This run uses the ASAP7 PDK with modified .lib files. The gates' delay, capacitance and power values were changed, so the results differ from those of the original ASAP7. The other PDK files (.lef, .gds, wire RC) are unchanged.

$ cat config.mk
export PLATFORM = asap7
export DESIGN_NAME = neighbor_classifier_flat
export DESIGN_NICKNAME = d
export VERILOG_FILES = /design/src/rtl/neighbor_classifier_if.sv /design/src/rtl/neighbor_classifier.sv /design/src/flat_wrapper.sv
export SDC_FILE = /design/constraint.sdc
export NUM_CORES = 1
export LEC_CHECK = 0
export BC_NLDM_LIB_FILES = /design/modified/asap7sc7p5t_AO_RVT_FF_nldm_211120.lib /design/modified/asap7sc7p5t_INVBUF_RVT_FF_nldm_220122.lib /design/modified/asap7sc7p5t_OA_RVT_FF_nldm_211120.lib /design/modified/asap7sc7p5t_SIMPLE_RVT_FF_nldm_211120.lib /design/modified/asap7sc7p5t_SEQ_RVT_FF_nldm_220123.lib
export BUFFER_PORTS_ARGS = -buffer_cell BUFx2_ASAP7_75t_R
export CORE_MARGIN = 1
export CORE_UTILIZATION = 50
export CORNER = BC
export CTS_CLUSTER_DIAMETER = 50
export DETAILED_ROUTE_END_ITERATION = 10
export PLACE_DENSITY = 0.82
export SLEW_MARGIN = 0
export SYNTH_ARGS = -nofsm -noshare
export SYNTH_HDL_FRONTEND = slang
export SYNTH_SLANG_ARGS = --single-unit
$ cat constraint.sdc
# times in ps, capacitances in fF
create_clock -name i_clk -period 385 [get_ports i_clk]
set_input_delay 38.5 -clock i_clk [delete_from_list [all_inputs] [get_ports i_clk]]
set_output_delay 38.5 -clock i_clk [all_outputs]
set_load 5 [all_outputs]
$ cat src/rtl/neighbor_classifier_if.sv
// -----------------------------------------------------------------------------
// neighbor_classifier_if
//   Handshake bundle between a neighbour-bit producer / result consumer and the
//   neighbor_classifier block. Member names carry the direction as seen from
//   the classifier (i_ = into the block, o_ = out of the block).
//
//   Members:
//     i_start       request to begin classifying one cell (single cycle)
//     i_bit_valid   i_bit_in carries a valid neighbour bit
//     i_bit_in      neighbour liveness, 1 = alive
//     o_bit_ready   block accepts a neighbour bit this cycle
//     o_class_out   2-bit classification code
//     o_class_valid o_class_out holds a final result
//     i_class_ready consumer takes the result
//     o_busy        block is accumulating or holding a result
//
//   Modports:
//     master  producer / consumer side (drives the i_ members)
//     slave   classifier side (drives the o_ members)
// -----------------------------------------------------------------------------
interface neighbor_classifier_if;

  logic       i_start;
  logic       i_bit_valid;
  logic       i_bit_in;
  logic       o_bit_ready;
  logic [1:0] o_class_out;
  logic       o_class_valid;
  logic       i_class_ready;
  logic       o_busy;

  modport master (
    output i_start,
    output i_bit_valid,
    output i_bit_in,
    output i_class_ready,
    input  o_bit_ready,
    input  o_class_out,
    input  o_class_valid,
    input  o_busy
  );

  modport slave (
    input  i_start,
    input  i_bit_valid,
    input  i_bit_in,
    input  i_class_ready,
    output o_bit_ready,
    output o_class_out,
    output o_class_valid,
    output o_busy
  );

endinterface : neighbor_classifier_if

$ cat src/rtl/neighbor_classifier.sv
// -----------------------------------------------------------------------------
// neighbor_classifier
//   Counts the live neighbours of one cell, delivered serially as single-bit
//   beats on a valid/ready handshake, and reports a 2-bit class code:
//     0-1 live -> 2'b00, 2 live -> 2'b01, 3 live -> 2'b10, 4+ live -> 2'b11.
//   The code drives a downstream 2-to-4 decoder.
//
//   States: IDLE (wait for start), ACCUM (take NUM_NEIGHBORS beats),
//   DONE (hold result until the consumer takes it). A start presented in the
//   same cycle the result is taken chains straight into the next ACCUM.
//
//   Parameters:
//     NUM_NEIGHBORS  neighbour bits per cell, legal range 1..15
//
//   Ports:
//     i_clk    sole clock, rising edge
//     i_rst_n  asynchronous active-low reset
//     bus      neighbor_classifier_if.slave handshake bundle
//
//   Build option:
//     NEIGHBOR_EARLY_EXIT_EN  when defined, the beat that brings the live count
//                             to 4 finishes the cell immediately with 2'b11;
//                             the producer drops the remaining bits itself.
//                             When undefined, every cell consumes all beats.
// -----------------------------------------------------------------------------
module neighbor_classifier #(
  parameter int NUM_NEIGHBORS = 8
) (
  input  logic                  i_clk,
  input  logic                  i_rst_n,
  neighbor_classifier_if.slave  bus
);

  typedef enum logic [1:0] {
    ST_IDLE  = 2'b00,
    ST_ACCUM = 2'b01,
    ST_DONE  = 2'b10
  } state_t;

  // Beat index value that marks the final neighbour of a cell.
  localparam logic [3:0] LP_LAST_INDEX = 4'(NUM_NEIGHBORS);

  // Live-count to class-code mapping.
  function automatic logic [1:0] classify(input logic [3:0] count);
    logic [1:0] code;
    case (count)
      4'd0, 4'd1: code = 2'b00;
      4'd2:       code = 2'b01;
      4'd3:       code = 2'b10;
      default:    code = 2'b11;
    endcase
    return code;
  endfunction

  state_t     r_state;
  logic [3:0] r_count;
  logic [3:0] r_index;
  logic [1:0] r_class_out;
  logic       r_class_valid;
  logic       r_bit_ready;
  logic       r_busy;

  logic       w_accept;
  logic [3:0] w_count_next;
  logic [3:0] w_index_next;
  logic       w_last_beat;
  logic       w_early_exit;
  logic       w_finish;

  // r_bit_ready is high exactly while in ACCUM, so it doubles as the state
  // qualifier for beat acceptance.
  assign w_accept     = r_bit_ready & bus.i_bit_valid;
  // Count cannot exceed NUM_NEIGHBORS (<= 15), so the 4-bit add never wraps.
  assign w_count_next = r_count + {3'b000, bus.i_bit_in};
  assign w_index_next = r_index + 4'd1;
  assign w_last_beat  = (w_index_next == LP_LAST_INDEX);

`ifdef NEIGHBOR_EARLY_EXIT_EN
  assign w_early_exit = (w_count_next == 4'd4);
`else
  assign w_early_exit = 1'b0;
`endif

  assign w_finish = w_last_beat | w_early_exit;

  // Classifier FSM with registered handshake outputs.
  always_ff @(posedge i_clk or negedge i_rst_n) begin
    if (!i_rst_n) begin
      r_state       <= ST_IDLE;
      r_count       <= 4'd0;
      r_index       <= 4'd0;
      r_class_out   <= 2'b00;
      r_class_valid <= 1'b0;
      r_bit_ready   <= 1'b0;
      r_busy        <= 1'b0;
    end else begin
      case (r_state)
        ST_IDLE: begin
          if (bus.i_start) begin
            r_state     <= ST_ACCUM;
            r_count     <= 4'd0;
            r_index     <= 4'd0;
            r_bit_ready <= 1'b1;
            r_busy      <= 1'b1;
          end else begin
            r_state     <= ST_IDLE;
            r_bit_ready <= 1'b0;
            r_busy      <= 1'b0;
          end
          r_class_valid <= 1'b0;
        end

        ST_ACCUM: begin
          // start is deliberately not looked at here.
          if (w_accept) begin
            r_count <= w_count_next;
            r_index <= w_index_next;
            if (w_finish) begin
              r_state       <= ST_DONE;
              // Early exit only fires at exactly four, which classifies as
              // 2'b11 anyway, so one mapping covers both paths.
              r_class_out   <= classify(w_count_next);
              r_class_valid <= 1'b1;
              r_bit_ready   <= 1'b0;
            end else begin
              r_state <= ST_ACCUM;
            end
          end else begin
            r_state <= ST_ACCUM;
          end
        end

        ST_DONE: begin
          // Result (and class code) is frozen until the consumer takes it.
          if (bus.i_class_ready) begin
            r_class_valid <= 1'b0;
            if (bus.i_start) begin
              // Chain directly into the next cell without an IDLE bubble.
              r_state     <= ST_ACCUM;
              r_count     <= 4'd0;
              r_index     <= 4'd0;
              r_bit_ready <= 1'b1;
              r_busy      <= 1'b1;
            end else begin
              r_state     <= ST_IDLE;
              r_bit_ready <= 1'b0;
              r_busy      <= 1'b0;
            end
          end else begin
            r_state       <= ST_DONE;
            r_class_valid <= 1'b1;
          end
        end

        default: begin
          // Unreachable encoding: recover to a clean idle state.
          r_state       <= ST_IDLE;
          r_count       <= 4'd0;
          r_index       <= 4'd0;
          r_class_out   <= 2'b00;
          r_class_valid <= 1'b0;
          r_bit_ready   <= 1'b0;
          r_busy        <= 1'b0;
        end
      endcase
    end
  end

  assign bus.o_bit_ready   = r_bit_ready;
  assign bus.o_class_out   = r_class_out;
  assign bus.o_class_valid = r_class_valid;
  assign bus.o_busy        = r_busy;

endmodule : neighbor_classifier

$ cat src/flat_wrapper.sv
// flat-port wrapper written by rule: the top's interface ports become plain ports
module neighbor_classifier_flat 
#(
  parameter int NUM_NEIGHBORS = 8
)
  (i_clk, i_rst_n, bus_i_start, bus_i_bit_valid, bus_i_bit_in, bus_i_class_ready, bus_o_bit_ready, bus_o_class_out, bus_o_class_valid, bus_o_busy);
  neighbor_classifier_if bus_i ();
  input  logic i_clk;
  input  logic i_rst_n;
  input wire logic [$bits(bus_i.i_start)-1:0] bus_i_start;
  input wire logic [$bits(bus_i.i_bit_valid)-1:0] bus_i_bit_valid;
  input wire logic [$bits(bus_i.i_bit_in)-1:0] bus_i_bit_in;
  input wire logic [$bits(bus_i.i_class_ready)-1:0] bus_i_class_ready;
  output wire logic [$bits(bus_i.o_bit_ready)-1:0] bus_o_bit_ready;
  output wire logic [$bits(bus_i.o_class_out)-1:0] bus_o_class_out;
  output wire logic [$bits(bus_i.o_class_valid)-1:0] bus_o_class_valid;
  output wire logic [$bits(bus_i.o_busy)-1:0] bus_o_busy;
  assign bus_i.i_start = bus_i_start;
  assign bus_i.i_bit_valid = bus_i_bit_valid;
  assign bus_i.i_bit_in = bus_i_bit_in;
  assign bus_i.i_class_ready = bus_i_class_ready;
  assign bus_o_bit_ready = bus_i.o_bit_ready;
  assign bus_o_class_out = bus_i.o_class_out;
  assign bus_o_class_valid = bus_i.o_class_valid;
  assign bus_o_busy = bus_i.o_busy;
  neighbor_classifier #(.NUM_NEIGHBORS(NUM_NEIGHBORS)) u_core (.i_clk(i_clk), .i_rst_n(i_rst_n), .bus(bus_i));
endmodule
$ cat asap7_excerpts/config.mk
# From asap7/config.mk (excerpt)
# The design's config.mk overrides what is set with ?=.
export DONT_USE_CELLS          = *x1p*_ASAP7* *xp*_ASAP7*
export DONT_USE_CELLS          += SDF* ICG*
export IO_PLACER_H             ?= M4
export IO_PLACER_V             ?= M5
export MIN_ROUTING_LAYER       ?= M2
export MIN_CLK_ROUTING_LAYER   ?= M4
export MAX_ROUTING_LAYER       ?= M7
$ cat asap7_excerpts/tech.lef
# From asap7/lef/asap7_tech_1x_201209.lef (excerpt)
LAYER M2
  TYPE ROUTING ;
  DIRECTION HORIZONTAL ;
  WIDTH 0.018 ;
  PITCH 0.045 0.036 ;
END M2
LAYER M3
  TYPE ROUTING ;
  DIRECTION VERTICAL ;
  PITCH 0.036 ;
  WIDTH 0.018 ;
END M3
LAYER M4
  TYPE ROUTING ;
  DIRECTION HORIZONTAL ;
  PITCH 0.048 ;
  WIDTH 0.024 ;
END M4
LAYER M5
  TYPE ROUTING ;
  DIRECTION VERTICAL ;
  PITCH 0.048 ;
  WIDTH 0.024 ;
END M5
LAYER M6
  TYPE ROUTING ;
  DIRECTION HORIZONTAL ;
  PITCH 0.064 ;
  WIDTH 0.032 ;
END M6
LAYER M7
  TYPE ROUTING ;
  DIRECTION VERTICAL ;
  PITCH 0.064 ;
  WIDTH 0.032 ;
  TYPE ROUTING ;
  DIRECTION VERTICAL ;
END M7
# From asap7/lef/asap7sc7p5t_28_R_1x_220121a.lef (excerpt)
SITE asap7sc7p5t
  CLASS CORE ;
  SIZE 0.054 BY 0.270 ;
END asap7sc7p5t
$ cat asap7_excerpts/setRC.tcl
# From asap7/setRC.tcl (excerpt)
# kohm/um and fF/um, for estimates until the routed wires are extracted.
set_layer_rc -layer M2 -resistance 4.62311E-02 -capacitance 1.84542E-01
set_layer_rc -layer M3 -resistance 3.63251E-02 -capacitance 1.53955E-01
set_layer_rc -layer M4 -resistance 2.03083E-02 -capacitance 1.89434E-01
set_layer_rc -layer M5 -resistance 1.93005E-02 -capacitance 1.71593E-01
set_layer_rc -layer M6 -resistance 1.18619E-02 -capacitance 1.76146E-01
set_layer_rc -layer M7 -resistance 1.25311E-02 -capacitance 1.47030E-01
set_wire_rc -signal -resistance 3.23151E-02 -capacitance 1.73323E-01
set_wire_rc -clock -resistance 5.13971E-02 -capacitance 1.44549E-01
$ cat asap7_excerpts/modified/cells.lib
/* modified .lib: these are not the original PDK's values */
/* An excerpt, not the whole library; the values are the modified ones that the flow read. It holds,
   for a selection of cell families, the type with the most total area after synthesis of the first
   run. It also covers part of the worst setup path after layout of the first run. Delay tables are
   given for some arcs of that path, cut to the rows and columns near its slews and loads. Of an
   arc's conditions, only those that set its delay on the path are kept. The other tables are
   samples, cut to their first index points. All files have the units and conditions of the first.
   Other cells, attributes and tables are omitted. */
/* /design/modified/asap7sc7p5t_AO_RVT_FF_nldm_211120.lib (modified) */
library (asap7sc7p5t_AO_RVT_FF_nldm_211120) {
  delay_model : table_lookup;
  capacitive_load_unit (1,ff);
  leakage_power_unit : "1pW";
  time_unit : "1ps";
  voltage_unit : "1V";
  input_threshold_pct_fall : 50;
  input_threshold_pct_rise : 50;
  nom_voltage : 0.77;
  output_threshold_pct_fall : 50;
  output_threshold_pct_rise : 50;
  slew_lower_threshold_pct_fall : 10;
  slew_lower_threshold_pct_rise : 10;
  slew_upper_threshold_pct_fall : 90;
  slew_upper_threshold_pct_rise : 90;
  lu_table_template (delay_template_7x7_x1) {
    variable_1 : input_net_transition;
    variable_2 : total_output_net_capacitance;
  }
  power_lut_template (power_template_7x7_x1) {
    variable_1 : input_transition_time;
    variable_2 : total_output_net_capacitance;
  }
  cell (AO21x1_ASAP7_75t_R) {
    area : 0.08748;
    leakage_power () {
      value : 127.944;
    }
    pin (Y) {
      direction : output;
      function : "(A1 * A2) + (B)";
      timing () {
        related_pin : "A2";
        timing_sense : positive_unate;
        timing_type : combinational;
        cell_rise (delay_template_7x7_x1) {
          index_1 ("40, 80");
          index_2 ("2.88, 5.76, 11.52");
          values ( \
            "32.898, 43.1636, 63.0493", \
            "37.6892, 47.8656, 67.9125" \
          );
        }
      }
      timing () {
        related_pin : "B";
        timing_sense : positive_unate;
        timing_type : combinational;
        when : "(!A1 * !A2)";
        cell_rise (delay_template_7x7_x1) {
          index_1 ("40, 80, 160");
          index_2 ("0.72, 1.44");
          values ( \
            "21.9582, 24.6838", \
            "26.6237, 29.4096", \
            "32.1694, 35.1363" \
          );
        }
      }
      internal_power () {
        related_pin : "B";
        when : "(!A1 * !A2)";
        rise_power (power_template_7x7_x1) {
          index_1 ("5, 10, 20");
          index_2 ("0.72, 1.44");
          values ( \
            "0.10837, 0.113468", \
            "0.103166, 0.107361", \
            "0.10012, 0.103922" \
          );
        }
      }
    }
    pin (A1) {
      direction : input;
      capacitance : 0.533207;
      rise_capacitance : 0.533207;
      fall_capacitance : 0.525973;
    }
    pin (A2) {
      direction : input;
      capacitance : 0.545389;
      rise_capacitance : 0.545389;
      fall_capacitance : 0.545241;
    }
    pin (B) {
      direction : input;
      capacitance : 0.545638;
      rise_capacitance : 0.539063;
      fall_capacitance : 0.545638;
    }
  }
}
/* /design/modified/asap7sc7p5t_INVBUF_RVT_FF_nldm_220122.lib (modified) */
library (asap7sc7p5t_INVBUF_RVT_FF_nldm_211120) {
  lu_table_template (delay_template_7x7_x1) {
    variable_1 : input_net_transition;
    variable_2 : total_output_net_capacitance;
  }
  cell (BUFx2_ASAP7_75t_R) {
    area : 0.0729;
    leakage_power () {
      value : 152.213;
    }
    pin (Y) {
      direction : output;
      function : "A";
      timing () {
        related_pin : "A";
        timing_sense : positive_unate;
        timing_type : combinational;
        cell_rise (delay_template_7x7_x1) {
          index_1 ("5, 10, 20");
          index_2 ("1.44, 2.88, 5.76");
          values ( \
            "19.7628, 23.3245, 29.6402", \
            "22.1375, 25.6901, 32.0097", \
            "26.3459, 29.8763, 36.1798" \
          );
        }
      }
    }
    pin (A) {
      direction : input;
      capacitance : 0.577042;
      rise_capacitance : 0.577042;
      fall_capacitance : 0.576706;
    }
  }
  cell (INVx1_ASAP7_75t_R) {
    area : 0.04374;
    leakage_power () {
      value : 62.6231;
    }
    pin (Y) {
      direction : output;
      function : "!A";
      timing () {
        related_pin : "A";
        timing_sense : negative_unate;
        timing_type : combinational;
        cell_rise (delay_template_7x7_x1) {
          index_1 ("40, 80, 160");
          index_2 ("1.44, 2.88");
          values ( \
            "22.7716, 31.7322", \
            "30.7695, 42.7143", \
            "41.8918, 57.8069" \
          );
        }
      }
    }
    pin (A) {
      direction : input;
      capacitance : 0.594833;
      rise_capacitance : 0.5948;
      fall_capacitance : 0.594833;
    }
  }
}
/* /design/modified/asap7sc7p5t_OA_RVT_FF_nldm_211120.lib (modified) */
library (asap7sc7p5t_OA_RVT_FF_nldm_211120) {
  lu_table_template (delay_template_7x7_x1) {
    variable_1 : input_net_transition;
    variable_2 : total_output_net_capacitance;
  }
  power_lut_template (power_template_7x7_x1) {
    variable_1 : input_transition_time;
    variable_2 : total_output_net_capacitance;
  }
  cell (OAI21x1_ASAP7_75t_R) {
    area : 0.11664;
    leakage_power () {
      value : 144.688;
    }
    pin (Y) {
      direction : output;
      function : "(!A1 * !A2) + (!B)";
      timing () {
        related_pin : "A1";
        timing_sense : negative_unate;
        timing_type : combinational;
        cell_rise (delay_template_7x7_x1) {
          index_1 ("5, 10");
          index_2 ("0.72, 1.44");
          values ( \
            "8.31027, 10.3986", \
            "9.95118, 12.0068" \
          );
        }
      }
      internal_power () {
        related_pin : "B";
        when : "(!A1 * A2)";
        rise_power (power_template_7x7_x1) {
          index_1 ("5, 10, 20");
          index_2 ("0.72, 1.44, 2.88");
          values ( \
            "0.349698, 0.35646, 0.365864", \
            "0.341597, 0.345677, 0.354299", \
            "0.341694, 0.34479, 0.348017" \
          );
        }
      }
    }
    pin (A1) {
      direction : input;
      capacitance : 0.879839;
      rise_capacitance : 0.879839;
      fall_capacitance : 0.869693;
    }
    pin (A2) {
      direction : input;
      capacitance : 0.766033;
      rise_capacitance : 0.765103;
      fall_capacitance : 0.766033;
    }
    pin (B) {
      direction : input;
      capacitance : 0.979012;
      rise_capacitance : 0.978572;
      fall_capacitance : 0.979012;
    }
  }
}
/* /design/modified/asap7sc7p5t_SIMPLE_RVT_FF_nldm_211120.lib (modified) */
library (asap7sc7p5t_SIMPLE_RVT_FF_nldm_250407) {
  lu_table_template (delay_template_7x7) {
    variable_1 : input_net_transition;
    variable_2 : total_output_net_capacitance;
  }
  cell (AND2x2_ASAP7_75t_R) {
    area : 0.08748;
    pin (Y) {
      direction : output;
      function : "(A * B)";
      timing () {
        related_pin : "A";
        timing_sense : positive_unate;
        timing_type : combinational;
        cell_rise (delay_template_7x7) {
          index_1 ("20, 40, 80");
          index_2 ("2.88, 5.76, 11.52");
          values ( \
            "29.6595, 36.1219, 47.9391", \
            "33.476, 40.0531, 52.0073", \
            "38.6491, 45.3216, 57.3118" \
          );
        }
      }
    }
    pin (A) {
      direction : input;
      capacitance : 0.503319;
      rise_capacitance : 0.503319;
      fall_capacitance : 0.49327;
    }
    pin (B) {
      direction : input;
      capacitance : 0.51354;
      rise_capacitance : 0.512764;
      fall_capacitance : 0.51354;
    }
  }
  cell (AND3x1_ASAP7_75t_R) {
    area : 0.08748;
    cell_leakage_power : 87.6959;
    leakage_power () {
      value : 87.6959;
    }
    pin (Y) {
      direction : output;
      function : "(A * B * C)";
    }
    pin (A) {
      direction : input;
      capacitance : 0.581457;
      rise_capacitance : 0.580656;
      fall_capacitance : 0.581457;
    }
    pin (B) {
      direction : input;
      capacitance : 0.545078;
      rise_capacitance : 0.545078;
      fall_capacitance : 0.535136;
    }
    pin (C) {
      direction : input;
      capacitance : 0.574421;
      rise_capacitance : 0.574421;
      fall_capacitance : 0.563795;
    }
  }
  cell (NAND2x1_ASAP7_75t_R) {
    area : 0.08748;
    cell_leakage_power : 151.887;
    leakage_power () {
      value : 151.887;
    }
    pin (Y) {
      direction : output;
      function : "(!A) + (!B)";
      timing () {
        related_pin : "A";
        timing_sense : negative_unate;
        timing_type : combinational;
        cell_rise (delay_template_7x7) {
          index_1 ("5, 10");
          index_2 ("0.72, 1.44");
          values ( \
            "8.37534, 10.5378", \
            "10.1455, 12.3209" \
          );
        }
      }
    }
    pin (A) {
      direction : input;
      capacitance : 0.981872;
      rise_capacitance : 0.981872;
      fall_capacitance : 0.951232;
    }
    pin (B) {
      direction : input;
      capacitance : 0.9833;
      rise_capacitance : 0.981835;
      fall_capacitance : 0.9833;
    }
  }
  cell (NOR2x1_ASAP7_75t_R) {
    area : 0.08748;
    cell_leakage_power : 55.0475;
    leakage_power () {
      value : 55.0475;
    }
    pin (Y) {
      direction : output;
      function : "(!A * !B)";
      timing () {
        related_pin : "A";
        timing_sense : negative_unate;
        timing_type : combinational;
        cell_rise (delay_template_7x7) {
          index_1 ("5, 10, 20");
          index_2 ("0.72, 1.44");
          values ( \
            "10.3653, 13.2512", \
            "12.2271, 15.2051", \
            "14.6258, 18.1763" \
          );
        }
      }
    }
    pin (A) {
      direction : input;
      capacitance : 1.05676;
      rise_capacitance : 1.02117;
      fall_capacitance : 1.05676;
    }
    pin (B) {
      direction : input;
      capacitance : 1.07106;
      rise_capacitance : 1.07106;
      fall_capacitance : 1.06916;
    }
  }
  cell (OR3x1_ASAP7_75t_R) {
    area : 0.08748;
    cell_leakage_power : 138.333;
    leakage_power () {
      value : 138.333;
    }
    pin (Y) {
      direction : output;
      function : "(A) + (B) + (C)";
      timing () {
        related_pin : "A";
        timing_sense : positive_unate;
        timing_type : combinational;
        cell_rise (delay_template_7x7) {
          index_1 ("5, 10");
          index_2 ("0.72, 1.44, 2.88");
          values ( \
            "13.3806, 16.1686, 21.3942", \
            "15.2655, 18.057, 23.2927" \
          );
        }
      }
    }
    pin (A) {
      direction : input;
      capacitance : 0.490271;
      rise_capacitance : 0.490271;
      fall_capacitance : 0.48935;
    }
    pin (B) {
      direction : input;
      capacitance : 0.45989;
      rise_capacitance : 0.451095;
      fall_capacitance : 0.45989;
    }
    pin (C) {
      direction : input;
      capacitance : 0.484701;
      rise_capacitance : 0.474872;
      fall_capacitance : 0.484701;
    }
  }
  cell (TIEHIx1_ASAP7_75t_R) {
    area : 0.04374;
    cell_leakage_power : 1.65186;
    leakage_power () {
      value : 1.65186;
    }
    pin (H) {
      direction : output;
      function : "1";
    }
  }
}
/* /design/modified/asap7sc7p5t_SEQ_RVT_FF_nldm_220123.lib (modified) */
library (asap7sc7p5t_SEQ_RVT_FF_nldm_220123) {
  lu_table_template (delay_template_7x7) {
    variable_1 : input_net_transition;
    variable_2 : total_output_net_capacitance;
  }
  power_lut_template (passive_power_template_7x1) {
    variable_1 : input_transition_time;
  }
  cell (DFFASRHQNx1_ASAP7_75t_R) {
    area : 0.37908;
    leakage_power () {
      value : 388.969;
    }
    pin (QN) {
      direction : output;
      function : "IQN";
      timing () {
        related_pin : "CLK";
        timing_sense : non_unate;
        timing_type : rising_edge;
        cell_fall (delay_template_7x7) {
          index_1 ("20, 40");
          index_2 ("5.76, 11.52");
          values ( \
            "80.1636, 100.667", \
            "85.6355, 106.151" \
          );
        }
      }
    }
    pin (CLK) {
      direction : input;
      capacitance : 0.382396;
      rise_capacitance : 0.382396;
      fall_capacitance : 0.382248;
      internal_power () {
        when : "(!D * !RESETN * !SETN * !QN)";
        rise_power (passive_power_template_7x1) {
          index_1 ("5, 10, 20");
          values ( \
            "0.297705, 0.293397, 0.289225" \
          );
        }
      }
    }
    pin (D) {
      direction : input;
      capacitance : 0.473806;
      rise_capacitance : 0.473806;
      fall_capacitance : 0.471588;
    }
    pin (RESETN) {
      direction : input;
      capacitance : 0.610211;
      rise_capacitance : 0.610211;
      fall_capacitance : 0.60823;
    }
    pin (SETN) {
      direction : input;
      capacitance : 0.88499;
      rise_capacitance : 0.883204;
      fall_capacitance : 0.88499;
    }
    ff (IQN,IQNN) {
      clear : "!SETN";
      clocked_on : "CLK";
      next_state : "!D";
      preset : "!RESETN";
    }
  }
}
# results with the modified .lib
## Use of the excerpt's cells after synthesis of the first run

Instances and area:

| cell type | count | area (um^2) |
|---|---|---|
| DFFASRHQNx1 | 15 | 5.686 |
| AO21x1 | 12 | 1.050 |
| OAI21x1 | 8 | 0.933 |
| NAND2x1 | 9 | 0.787 |
| INVx1 | 9 | 0.394 |
| AND3x1 | 4 | 0.350 |
| BUFx2 | 4 | 0.292 |
| AND2x2 | 3 | 0.262 |
| NOR2x1 | 3 | 0.262 |
| OR3x1 | 3 | 0.262 |
| TIEHIx1 | 1 | 0.044 |
| types not in the excerpt (15) | 26 | 2.872 |
| total | 97 | 13.195 |

## Slew, load and delay along the final worst setup path of the first run

With extracted wires. A load is pins plus wire; the timer also models wire resistance, so a delay can differ from the table's value at that load.

| launch | value |
|---|---|
| kind | reg-to-reg |
| clock arrival at the launching flip-flop | 46.8 ps |

Arc by arc:

| cell type | timing arc | edge in and out | wire delay to the input (ps) | input transition (ps) | output load (fF) | cell delay (ps) |
|---|---|---|---|---|---|---|
| DFFASRHQNx1 | CLK -> QN | rise -> fall | 0.0 | 23.9 | 9.16 | 92.8 |
| INVx1 | A -> Y | fall -> rise | 0.2 | 78.6 | 2.48 | 39.0 |
| AND2x2 | A -> Y | rise -> rise | 0.1 | 48.5 | 7.60 | 44.7 |
| AO21x1 | A2 -> Y | rise -> rise | 0.4 | 41.5 | 6.29 | 44.8 |
| AO21x1 | B -> Y | rise -> rise | 0.7 | 54.8 | 0.49 | 22.8 |
| AO32x1 | B1 -> Y | rise -> rise | 0.0 | 9.1 | 0.53 | 22.7 |

| at the end point | value |
|---|---|
| arrival | 315.1 ps |
| required time | 417.8 ps |
| path slack | 102.7 ps |

# results with the modified .lib
==> reports/metrics.cfg, run 1 <==
[status]
run_status=completed

[pwr]
power-per-cell-area_nw_per_um2=18300
switching_share_pct=43.6
peakVddDrop_mv=5.58
power.static_leakage_nw=11.7
cell_internal_pwr_uw=158
comb_power_share_pct=50.3
clkPwrFrac_pct=9.5
seqPwrFrac_pct=40.2
netSwitchingPower_uw=122
p_total_uw=280

[final_layout]
fillerInstances=138
antenna_cells_inserted=0
drive_above_1_share_pct=26.1
multi_input_area_um2=6.20
ff_latch_area_um2=5.69
syn2layout_area_growth_pct=15.8
nets=126

[worst_setup_path]
data_arrival_critical_path_ps=315
r2r_slack_ps=103
critical_path.cell_chain=INVx1, AND2x2, AO21x1, AO21x1, AO32x1
critPathLaunchType=flop
cp_slowest_stage_delay_ps=93
worstPathMaxFanout=13
cp_common_cell=AO21x1
worstPathRequired_ps=418
timing_worst_setup_path_type=flop to flop
critical-path-slowest-cell=DFFASRHQNx1
critical_path.endpoint_type=flop

[place]
place.gp.congestion=0.479
place.port_buffers=10
dp.final_hpwl_um=164

[sta]
worst_slew_pin_slew_ps=86.6
report.final.slew_viol_count=0
finalHoldViolCount=0
fmax_mhz=3540
finalCritPeriodShare_pct=73.3
setup_repair_after_global_routing_missed_its_margin=false
setup_tns_ps=0
fin_crit_ps=282
final-setup-viol-count=0
skew_ps=3.96
max-slew-margin-rel_pct=72.9

[grt]
first_global_vias=829
track_usage_pct=5.39
grt_pass1_wl_um=345
grt_overflow_total=0
grt_max_degree=16

[synth]
synthesized_cell_area_um2=13.2
mapped_cells=97
synthDominantAreaCellType=DFFASRHQNx1
leading_cell_types_by_total_area_after_synthesis=DFFASRHQNx1, AO21x1, OAI21x1, NAND2x1, OA21x2
synth.yosys.warnings=1
post_synthesis_sequential_element_count=15
synthDominantCellAreaShare_pct=43.1
syn-mean-instance-area_um2=0.136
seq_area_frac_synth_pct=43.1
synth.lib_cells_used.distinct=26

[clock_network]
tritoncts.num_buffers=3
cts_tree=built
worst_setup_hold_path_clk_slew_ps=27
cts-root-to-sink-buffers=2
clock-sinks=15
clock-root-buffer=BUFx2
skew_pair_late_insertion_delay_ps=49
post-cts-setup-buffer-count=0
clock_tree.htree_level_count=1

[detailed_routing]
wl_um=207
routed_wire_length_per_instance_um=1.34
m3RoutedLength_um=104
drtAntennaViolNets=0
detailroute.wirelength.m4_um=13
post_drt_via_cell_ratio=5.84
detail_route.wirelength.m2_um=79
drc_errors=0
via_count=905
drtIter0Drc=27
drtPass1Iterations=2

[floorplan]
initial_core_util_pct=53.5
die-width_um=7.14
num_io_pins=11
dieArea_um2=50.9
floorplan.core_area_um2=24.7
rows=18
die-height_um=7.14

[job]
max-cap-violations=0

[hold_path]
timing.hold.worst.class=input port to asynchronous set/reset pin

-- timing repair --
item | in CTS | in global routing
endpoints found under the hold margin | 15 | 0
hold buffers | 1 | 0
resized for setup | 0 | 0
-- sequential cells by signal, indices dropped and copies added, names as in the netlist --
register	flops
u_core.r_count	4
u_core.bus.o_class_valid	1
u_core.bus.o_bit_ready	1
u_core.r_state	2
u_core.bus.o_class_out	2
u_core.r_index	4
u_core.bus.o_busy	1
-- metal layers --
layer | GRT usage (%) | part of all wire (%)
M5 | 2.45 | 4.8
M6 | 0 | 0
M4 | 1.82 | 6.3
M3 | 10.8 | 50
M7 | 0 | 0
M2 | 11.5 | 38
-- synth_stat cells --
master	number
BUFx3	1
INVx2	2
INVx4	1
AOI21x1	3
NAND2x1	9
OAI21x1	8
DFFASRHQNx1	15
OR4x2	1
OR2x2	1
OA22x2	1
OR3x1	3
BUFx6f	2
AND3x1	4
AO22x1	2
NOR2x1	3
OA211x2	1
BUFx2	4
INVx1	9
AO21x1	12
AOI22x1	1
OR5x1	1
OA21x2	6
AO32x1	2
TIEHIx1	1
AND2x2	3
OR4x1	1
-- logic make-up after synthesis --
group / synth area share [%]
AOI/OAI and AO/OA: 29.2
buffers and inverters: 9.61
DFF: 43.1
and+or+nand+nor: 17.8
other: 0.331
-- critical path: cells and delay by family, from the launching register on --
kind | cells | cell delay, ps
buffers and inverters | 1 | 39
AND/OR/NAND/NOR | 1 | 45
flip-flops | 1 | 93
AO/OA/AOI/OAI | 3 | 90
-- power by group through the flow --
stage | Sequential (mW) | Clock, mW | Combinational (mW)
floorplan | 0.106 | 0 | 0.137
global placement | 0.113 | 0 | 0.138
detailed placement | 0.114 | 0 | 0.140
CTS | 0.112 | 0.0269 | 0.141
global route | 0.115 | 0.0294 | 0.147
finish | 0.112 | 0.0267 | 0.140
-- path summary, 6_finish.rpt --
| path | cells past startpoint | startpoint | endpoint |
|---|---|---|---|
| min in group i_clk | 2 | bus_i_start | u_core.r_state[0] |
| max in group asynchronous | 2 | i_rst_n | u_core.bus.o_class_out[0] |
| worst min-delay path | 2 | i_rst_n | u_core.r_index[1] |
| worst max-delay path | 5 | u_core.r_state[0] | u_core.r_count[1] |
| worst min register to register | 1 | u_core.bus.o_class_out[1] | u_core.bus.o_class_out[1] |
| worst max register to register | 5 | u_core.r_state[0] | u_core.r_count[1] |
-- layout make-up --
cell class / instances / share of cell area, %
Clock buffer: 4 / 1.91
Inverter: 12 / 3.91
Multi-Input combinational cell: 62 / 40.6
Sequential cell: 15 / 37.2
Tap cell: 36 / 6.87
Tie cell: 15 / 4.29
Timing Repair Buffer: 11 / 5.25
-- metrics by stage --
| step | worst slack [ps] | hold WS (ps) | util [%] | cell area [um^2] | cells |
|---|---|---|---|---|---|
| 4_1_cts | 103 | 8.61 | 61.9 | 15.3 | 155 |
| 6_report | 103 | 7.31 | 61.9 | 15.3 | 155 |
| 3_5_place_dp | 107 | 44.9 | 60.5 | 14.9 | 150 |
| 5_1_grt | 92.9 | 6.68 | 61.9 | 15.3 | 155 |
| 2_1_floorplan | 130 | 16.2 | - | 13.8 | 111 |
| 3_3_place_gp | 115 | 44.7 | 60.5 | 14.9 | 150 |
-- cell usage in the layout (no fill, tap or decap) --
master,netlist,final
INVx2,2,2
AO22x1,2,2
OR3x1,3,3
AOI22x1,1,1
AOI21x1,3,3
OA211x2,1,1
TIEHIx1,1,15
NOR2x1,3,3
OR4x1,1,1
INVx4,1,1
OR4x2,1,1
AO32x1,2,2
OAI21x1,8,8
AND2x2,3,3
AO21x1,12,12
NAND2x1,9,9
AND3x1,4,4
INVx1,9,9
OR2x2,1,1
BUFx2,4,15
OA22x2,1,1
DFFASRHQNx1,15,15
OA21x2,6,6
OR5x1,1,1
Power figures use the tool's default switching activity.
==> run 2, diff against run 1 <==
--- a/config.mk
+++ b/config.mk
@@ -12,7 +12,7 @@
 export CORNER = BC
 export CTS_CLUSTER_DIAMETER = 50
 export DETAILED_ROUTE_END_ITERATION = 10
-export PLACE_DENSITY = 0.82
+export PLACE_DENSITY = 0.85
 export SLEW_MARGIN = 0
 export SYNTH_ARGS = -nofsm -noshare
 export SYNTH_HDL_FRONTEND = slang
==> constraint.sdc (replaced) <==
# times in ps, capacitances in fF
create_clock -name i_clk -period 235 [get_ports i_clk]
set_input_delay 23.5 -clock i_clk [delete_from_list [all_inputs] [get_ports i_clk]]
set_output_delay 23.5 -clock i_clk [all_outputs]
set_load 5 [all_outputs]
# results with the modified .lib
==> run 2 against run 1 <==
Routed wire length grew 6.8%. First-iteration DRC count grew 30%. Cell count increased by 5.8%. Register-to-register slack got worse by 96 ps. Power grew 74%. Clock skew down 0.49 ps. Via count grew 7.1%. Largest power group unchanged.
==> reports/metrics.cfg, run 2 (synthesis gave the netlist of run 1 again) <==
[sta]
final.hold.worst_slack_ps=2.85
fin_crit_ps=228
setup_slack_ps=6.87
finalHoldViolCount=0
worst_slew_pin_slew_ps=60.8
setup_repair_after_global_routing_missed_its_margin=false
report.final.slew_viol_count=0
setup_tns_ps=0
final-setup-viol-count=0
max-slew-margin-rel_pct=81.0
fmax_mhz=4380
finalCritPeriodShare_pct=97.1
skew_ps=3.47

[grt]
grt_max_degree=16
track_usage_pct=5.80
grt_pass1_wl_um=373
grt_overflow_total=0
first_global_vias=874

[floorplan]
rows=18
num_io_pins=11
dieArea_um2=50.9
initial_core_util_pct=53.5
die-height_um=7.14
die-width_um=7.14
floorplan.core_area_um2=24.7

[place]
place_ws_ps=13.3
place.gp.congestion=0.492
placedCellCount=158
dp.final_hpwl_um=171
place.port_buffers=10

[pwr]
clkPwrFrac_pct=8.6
peakVddDrop_mv=11.5
cell_internal_pwr_uw=276
netSwitchingPower_uw=210
power.static_leakage_nw=12.9
power-per-cell-area_nw_per_um2=30300
switching_share_pct=43.2
seqPwrFrac_pct=33.4
comb_power_share_pct=58.0

[final_layout]
top_regs=u_core.r_count x4, u_core.r_index x4
syn2layout_area_growth_pct=21.7
antenna_cells_inserted=0
commonest_non_fill_non_tap_cells_in_the_layout=BUFx2, DFFASRHQNx1, TIEHIx1, AO21x1
drive_above_1_share_pct=31.3
nets=135
stdcell_count=164

[clock_network]
cts-root-to-sink-buffers=2
clock_tree.htree_level_count=1
postCtsResizedCells=0
clock-sinks=15
cts_tree=built
post-cts-setup-buffer-count=0
skew_pair_late_insertion_delay_ps=49
tritoncts.num_buffers=3
clock-root-buffer=BUFx2
post_cts_hold_buffer_count=2
worst_setup_hold_path_clk_slew_ps=26

[job]
max-cap-violations=0

[detailed_routing]
drtPass1Iterations=2
via_count=969
post_drt_via_cell_ratio=5.91
wl_um=221
routed_wire_length_per_instance_um=1.35
drtIter0Drc=35
drc_errors=0
drtAntennaViolNets=0

[hold_path]
timing.hold.worst.class=input port to flop

[worst_setup_path]
worstPathRequired_ps=268
r2r_slack_ps=7
timing_worst_setup_path_type=flop to flop
data_arrival_critical_path_ps=261
critical_path.endpoint_type=flop
critPathTopFamily=compound AO/OA/AOI/OAI gates
critical-path-slowest-cell=DFFASRHQNx1
path_buf_inv=1
worstPathMaxFanout=12
cp_common_cell=AO21x1
critPathLaunchType=flop
cp_slowest_stage_delay_ps=60
critical_path.cell_chain=INVx1, AND2x2, AO21x1, AO21x1, AO32x1

[status]
run_status=completed

[run 2: cell count changes in the layout (fill, tap and decap cells not counted), sizes merged]
cell,previous run,this run
INV,12,13
BUF,15,23
[run 2: area by class of cell]
type	count	area, um^2
multi-input cells	62	6.20
tie cells	15	0.656
fillers	128	8.62
well taps	36	1.05
clock inverters	1	0.0583
clock buffers	3	0.219
repair buffers	20	1.57
flip-flops and latches	15	5.69
inverters	12	0.612
[run 2: per-stage QoR]
stage	total power, mW	utilization [%]	instance area (um^2)
CTS	0.487	65.1	16.1
detailed placement	0.445	63.4	15.6
global placement	0.439	63.4	15.6
global route	0.507	65.1	16.1
floorplan	0.399	-	13.8
finish	0.486	65.1	16.1
[run 2: worst paths after layout]
check | start | depth (start not counted) | end
min in group asynchronous | i_rst_n | 3 | u_core.r_index[2]
hold reg to reg | u_core.bus.o_class_out[1] | 1 | u_core.bus.o_class_out[1]
setup reg to reg | u_core.r_state[0] | 5 | u_core.r_count[1]
max in group asynchronous | i_rst_n | 3 | u_core.bus.o_busy
setup / recovery | u_core.r_state[0] | 5 | u_core.r_count[1]
hold / removal | bus_i_start | 2 | u_core.r_state[0]
[run 2: worst reg2reg max path, stage delays in order (launching register included)]
cell and delay (ps):
DFFASRHQNx1 60, INVx1 17, AND2x2 40, AO21x1 48, AO21x1 24, AO32x1 23
[run 2: per-layer routing]
metal	wire, um	GRT usage (%)	vias up
M3	116	12.5	59
M4	22	1.90	9
M2	75	12.0	525
M5	7	1.94	0
M6	0	0	0
M7	0	0	-
M1	-	-	376
[run 2: power groups by stage]
stage               Clock (mW)  Combinational, mW  Sequential (mW)
global route            0.0463              0.295            0.166
floorplan                    0              0.225            0.175
detailed placement           0              0.279            0.166
global placement             0              0.275            0.164
finish                  0.0419              0.282            0.163
CTS                     0.0430              0.281            0.163
==> run 3, diff against run 2 <==
--- a/config.mk
+++ b/config.mk
@@ -6,14 +6,13 @@
 export NUM_CORES = 1
 export LEC_CHECK = 0
 export BC_NLDM_LIB_FILES = /design/modified/asap7sc7p5t_AO_RVT_FF_nldm_211120.lib /design/modified/asap7sc7p5t_INVBUF_RVT_FF_nldm_220122.lib /design/modified/asap7sc7p5t_OA_RVT_FF_nldm_211120.lib /design/modified/asap7sc7p5t_SIMPLE_RVT_FF_nldm_211120.lib /design/modified/asap7sc7p5t_SEQ_RVT_FF_nldm_220123.lib
-export BUFFER_PORTS_ARGS = -buffer_cell BUFx2_ASAP7_75t_R
-export CORE_MARGIN = 1
+export CORE_MARGIN = 2
 export CORE_UTILIZATION = 50
 export CORNER = BC
 export CTS_CLUSTER_DIAMETER = 50
 export DETAILED_ROUTE_END_ITERATION = 10
-export PLACE_DENSITY = 0.85
-export SLEW_MARGIN = 0
+export DONT_BUFFER_PORTS = 1
+export PLACE_DENSITY = 0.81
 export SYNTH_ARGS = -nofsm -noshare
 export SYNTH_HDL_FRONTEND = slang
 export SYNTH_SLANG_ARGS = --single-unit
# results with the modified .lib
==> run 3 against run 2 <==
Setup slack better by 0.24 ps. Power down 0.98%. Critical path depth unchanged. Clock skew up 0.97 ps. Cell count down 0.61%. Hold slack worse by 0.28 ps. Flip-flop and latch count unchanged. Maximum frequency up 0.11%. Sequential power about the same. Critical path type unchanged.
==> reports/metrics.cfg, run 3 (synthesis gave the netlist of run 1 again) <==
[status]
run_status=completed

[floorplan]
die-width_um=9.14
initial_core_util_pct=53.5
rows=18
num_io_pins=11
floorplan.core_area_um2=24.7
die-height_um=9.14
dieArea_um2=83.5

[sta]
finalCritPeriodShare_pct=97.0
setup_repair_after_global_routing_missed_its_margin=false
skew_ps=4.44
fin_crit_ps=228
final.hold.worst_slack_ps=2.57
worst_slew_pin_slew_ps=59.8
max-slew-margin-rel_pct=81.3
fmax_mhz=4390
report.final.slew_viol_count=0
finalHoldViolCount=0
final-setup-viol-count=0

[place]
detailed_place.area_um2=15.1
place.gp.congestion=0.524
dp.final_hpwl_um=185
place.port_buffers=0

[hold_path]
timing.hold.worst.class=input port to flop
hold_path.startpoint=bus_i_class_ready

[final_layout]
finish.instance_area_um2=16.0
syn2layout_area_growth_pct=21.3
nets=134
antenna_cells_inserted=0
top_regs=u_core.r_count x4, u_core.r_index x4
drive_above_1_share_pct=30.7
commonest_non_fill_non_tap_cells_in_the_layout=DFFASRHQNx1, TIEHIx1, AO21x1, BUFx2, BUFx3

[worst_setup_path]
worstReg2RegStart=u_core.r_index[0]
critPathLaunchType=flop
timing_worst_setup_path_type=flop to flop
worstPathRequired_ps=284
worstPathMaxFanout=5
crit_path_start=u_core.r_index[0]
critical_path.endpoint_type=flop
data_arrival_critical_path_ps=277

[clock_network]
cts_tree=built
skew_pair_late_insertion_delay_ps=50
worst_setup_hold_path_clk_slew_ps=29
post-cts-setup-buffer-count=0
tritoncts.num_buffers=3
clock_tree.htree_level_count=1
cts-root-to-sink-buffers=2
postCtsResizedCells=0
clock-root-buffer=BUFx2
clock-sinks=15

[detailed_routing]
post_drt_via_cell_ratio=6.02
detailroute.wirelength.m4_um=27
detail_route.wirelength.m2_um=86
routed_wire_length_per_instance_um=1.49
drc_errors=0
via_count=982
m3RoutedLength_um=120
drtPass1Iterations=4
drtAntennaViolNets=0
drtIter0Drc=17
wl_um=243

[grt]
grt_max_degree=16
first_global_vias=902
track_usage_pct=3.53
grt_pass1_wl_um=397
grt_overflow_total=0

[job]
max-cap-violations=0

[pwr]
power.static_leakage_nw=13.1
peakVddDrop_mv=12.3
power-per-cell-area_nw_per_um2=30100

==> run 3: what timing repair did <==
item	4_1_cts	5_1_grt
hold endpoints to repair	24	2
hold buffers	8	1
setup endpoints to repair	0	0
==> run 3: final cells by class <==
cell class                 count  area, um^2
fill                         121        8.66
multi-input combinational     62        6.20
sequential                    15        5.69
timing repair buffer          19        1.53
tap                           36        1.05
tie                           15       0.656
inverter                      12       0.612
clock buffer                   3       0.219
clock inverter                 1      0.0583
==> run 3: report_power, final <==
group          switching [mW]  total [mW]  internal [mW]
Clock                  0.0281      0.0428         0.0147
Combinational           0.152       0.276          0.124
Sequential             0.0291       0.163          0.133
Total                   0.209       0.481          0.272
==> run 3: path summary, 6_finish.rpt <==
check | end | slack, ps | depth (start not counted)
hold reg to reg | u_core.bus.o_class_out[1] | 52 | 1
min in group asynchronous | u_core.bus.o_bit_ready | 11 | 3
hold / removal | u_core.r_state[1] | 3 | 3
setup reg to reg | u_core.r_state[0] | 7 | 5
setup / recovery | u_core.r_state[0] | 7 | 5
max in group asynchronous | u_core.r_index[2] | 205 | 3
==> run 3: layer usage <==
| layer | track usage, % | part of all wire, % |
|---|---|---|
| M4 | 1.65 | 11 |
| M5 | 1.29 | 3.7 |
| M7 | 0 | 0 |
| M2 | 7.34 | 35 |
| M3 | 6.89 | 49 |
| M6 | 0 | 0 |
==> run 3: per-stage QoR <==
| stage | setup WS, ps | cells | power [mW] | setup TNS, ps | utilization, % |
|---|---|---|---|---|---|
| after global routing | 4.18 | 163 | 0.498 | 0 | 64.9 |
| after global placement | 18.2 | 150 | 0.426 | 0 | 61.1 |
| after detailed placement | 13.3 | 150 | 0.432 | 0 | 61.1 |
| after CTS | 9.59 | 162 | 0.480 | 0 | 64.6 |
| after floorplan | -15.8 | 111 | 0.399 | -21.5 | - |
| final | 7.11 | 163 | 0.481 | 0 | 64.9 |
==> run 3: critical path, stage by stage (launching register included) <==
cell,delay [ps]
DFFASRHQNx1,61
OR3x1,34
OR3x1,43
BUFx3,35
AO32x1,32
BUFx2,23
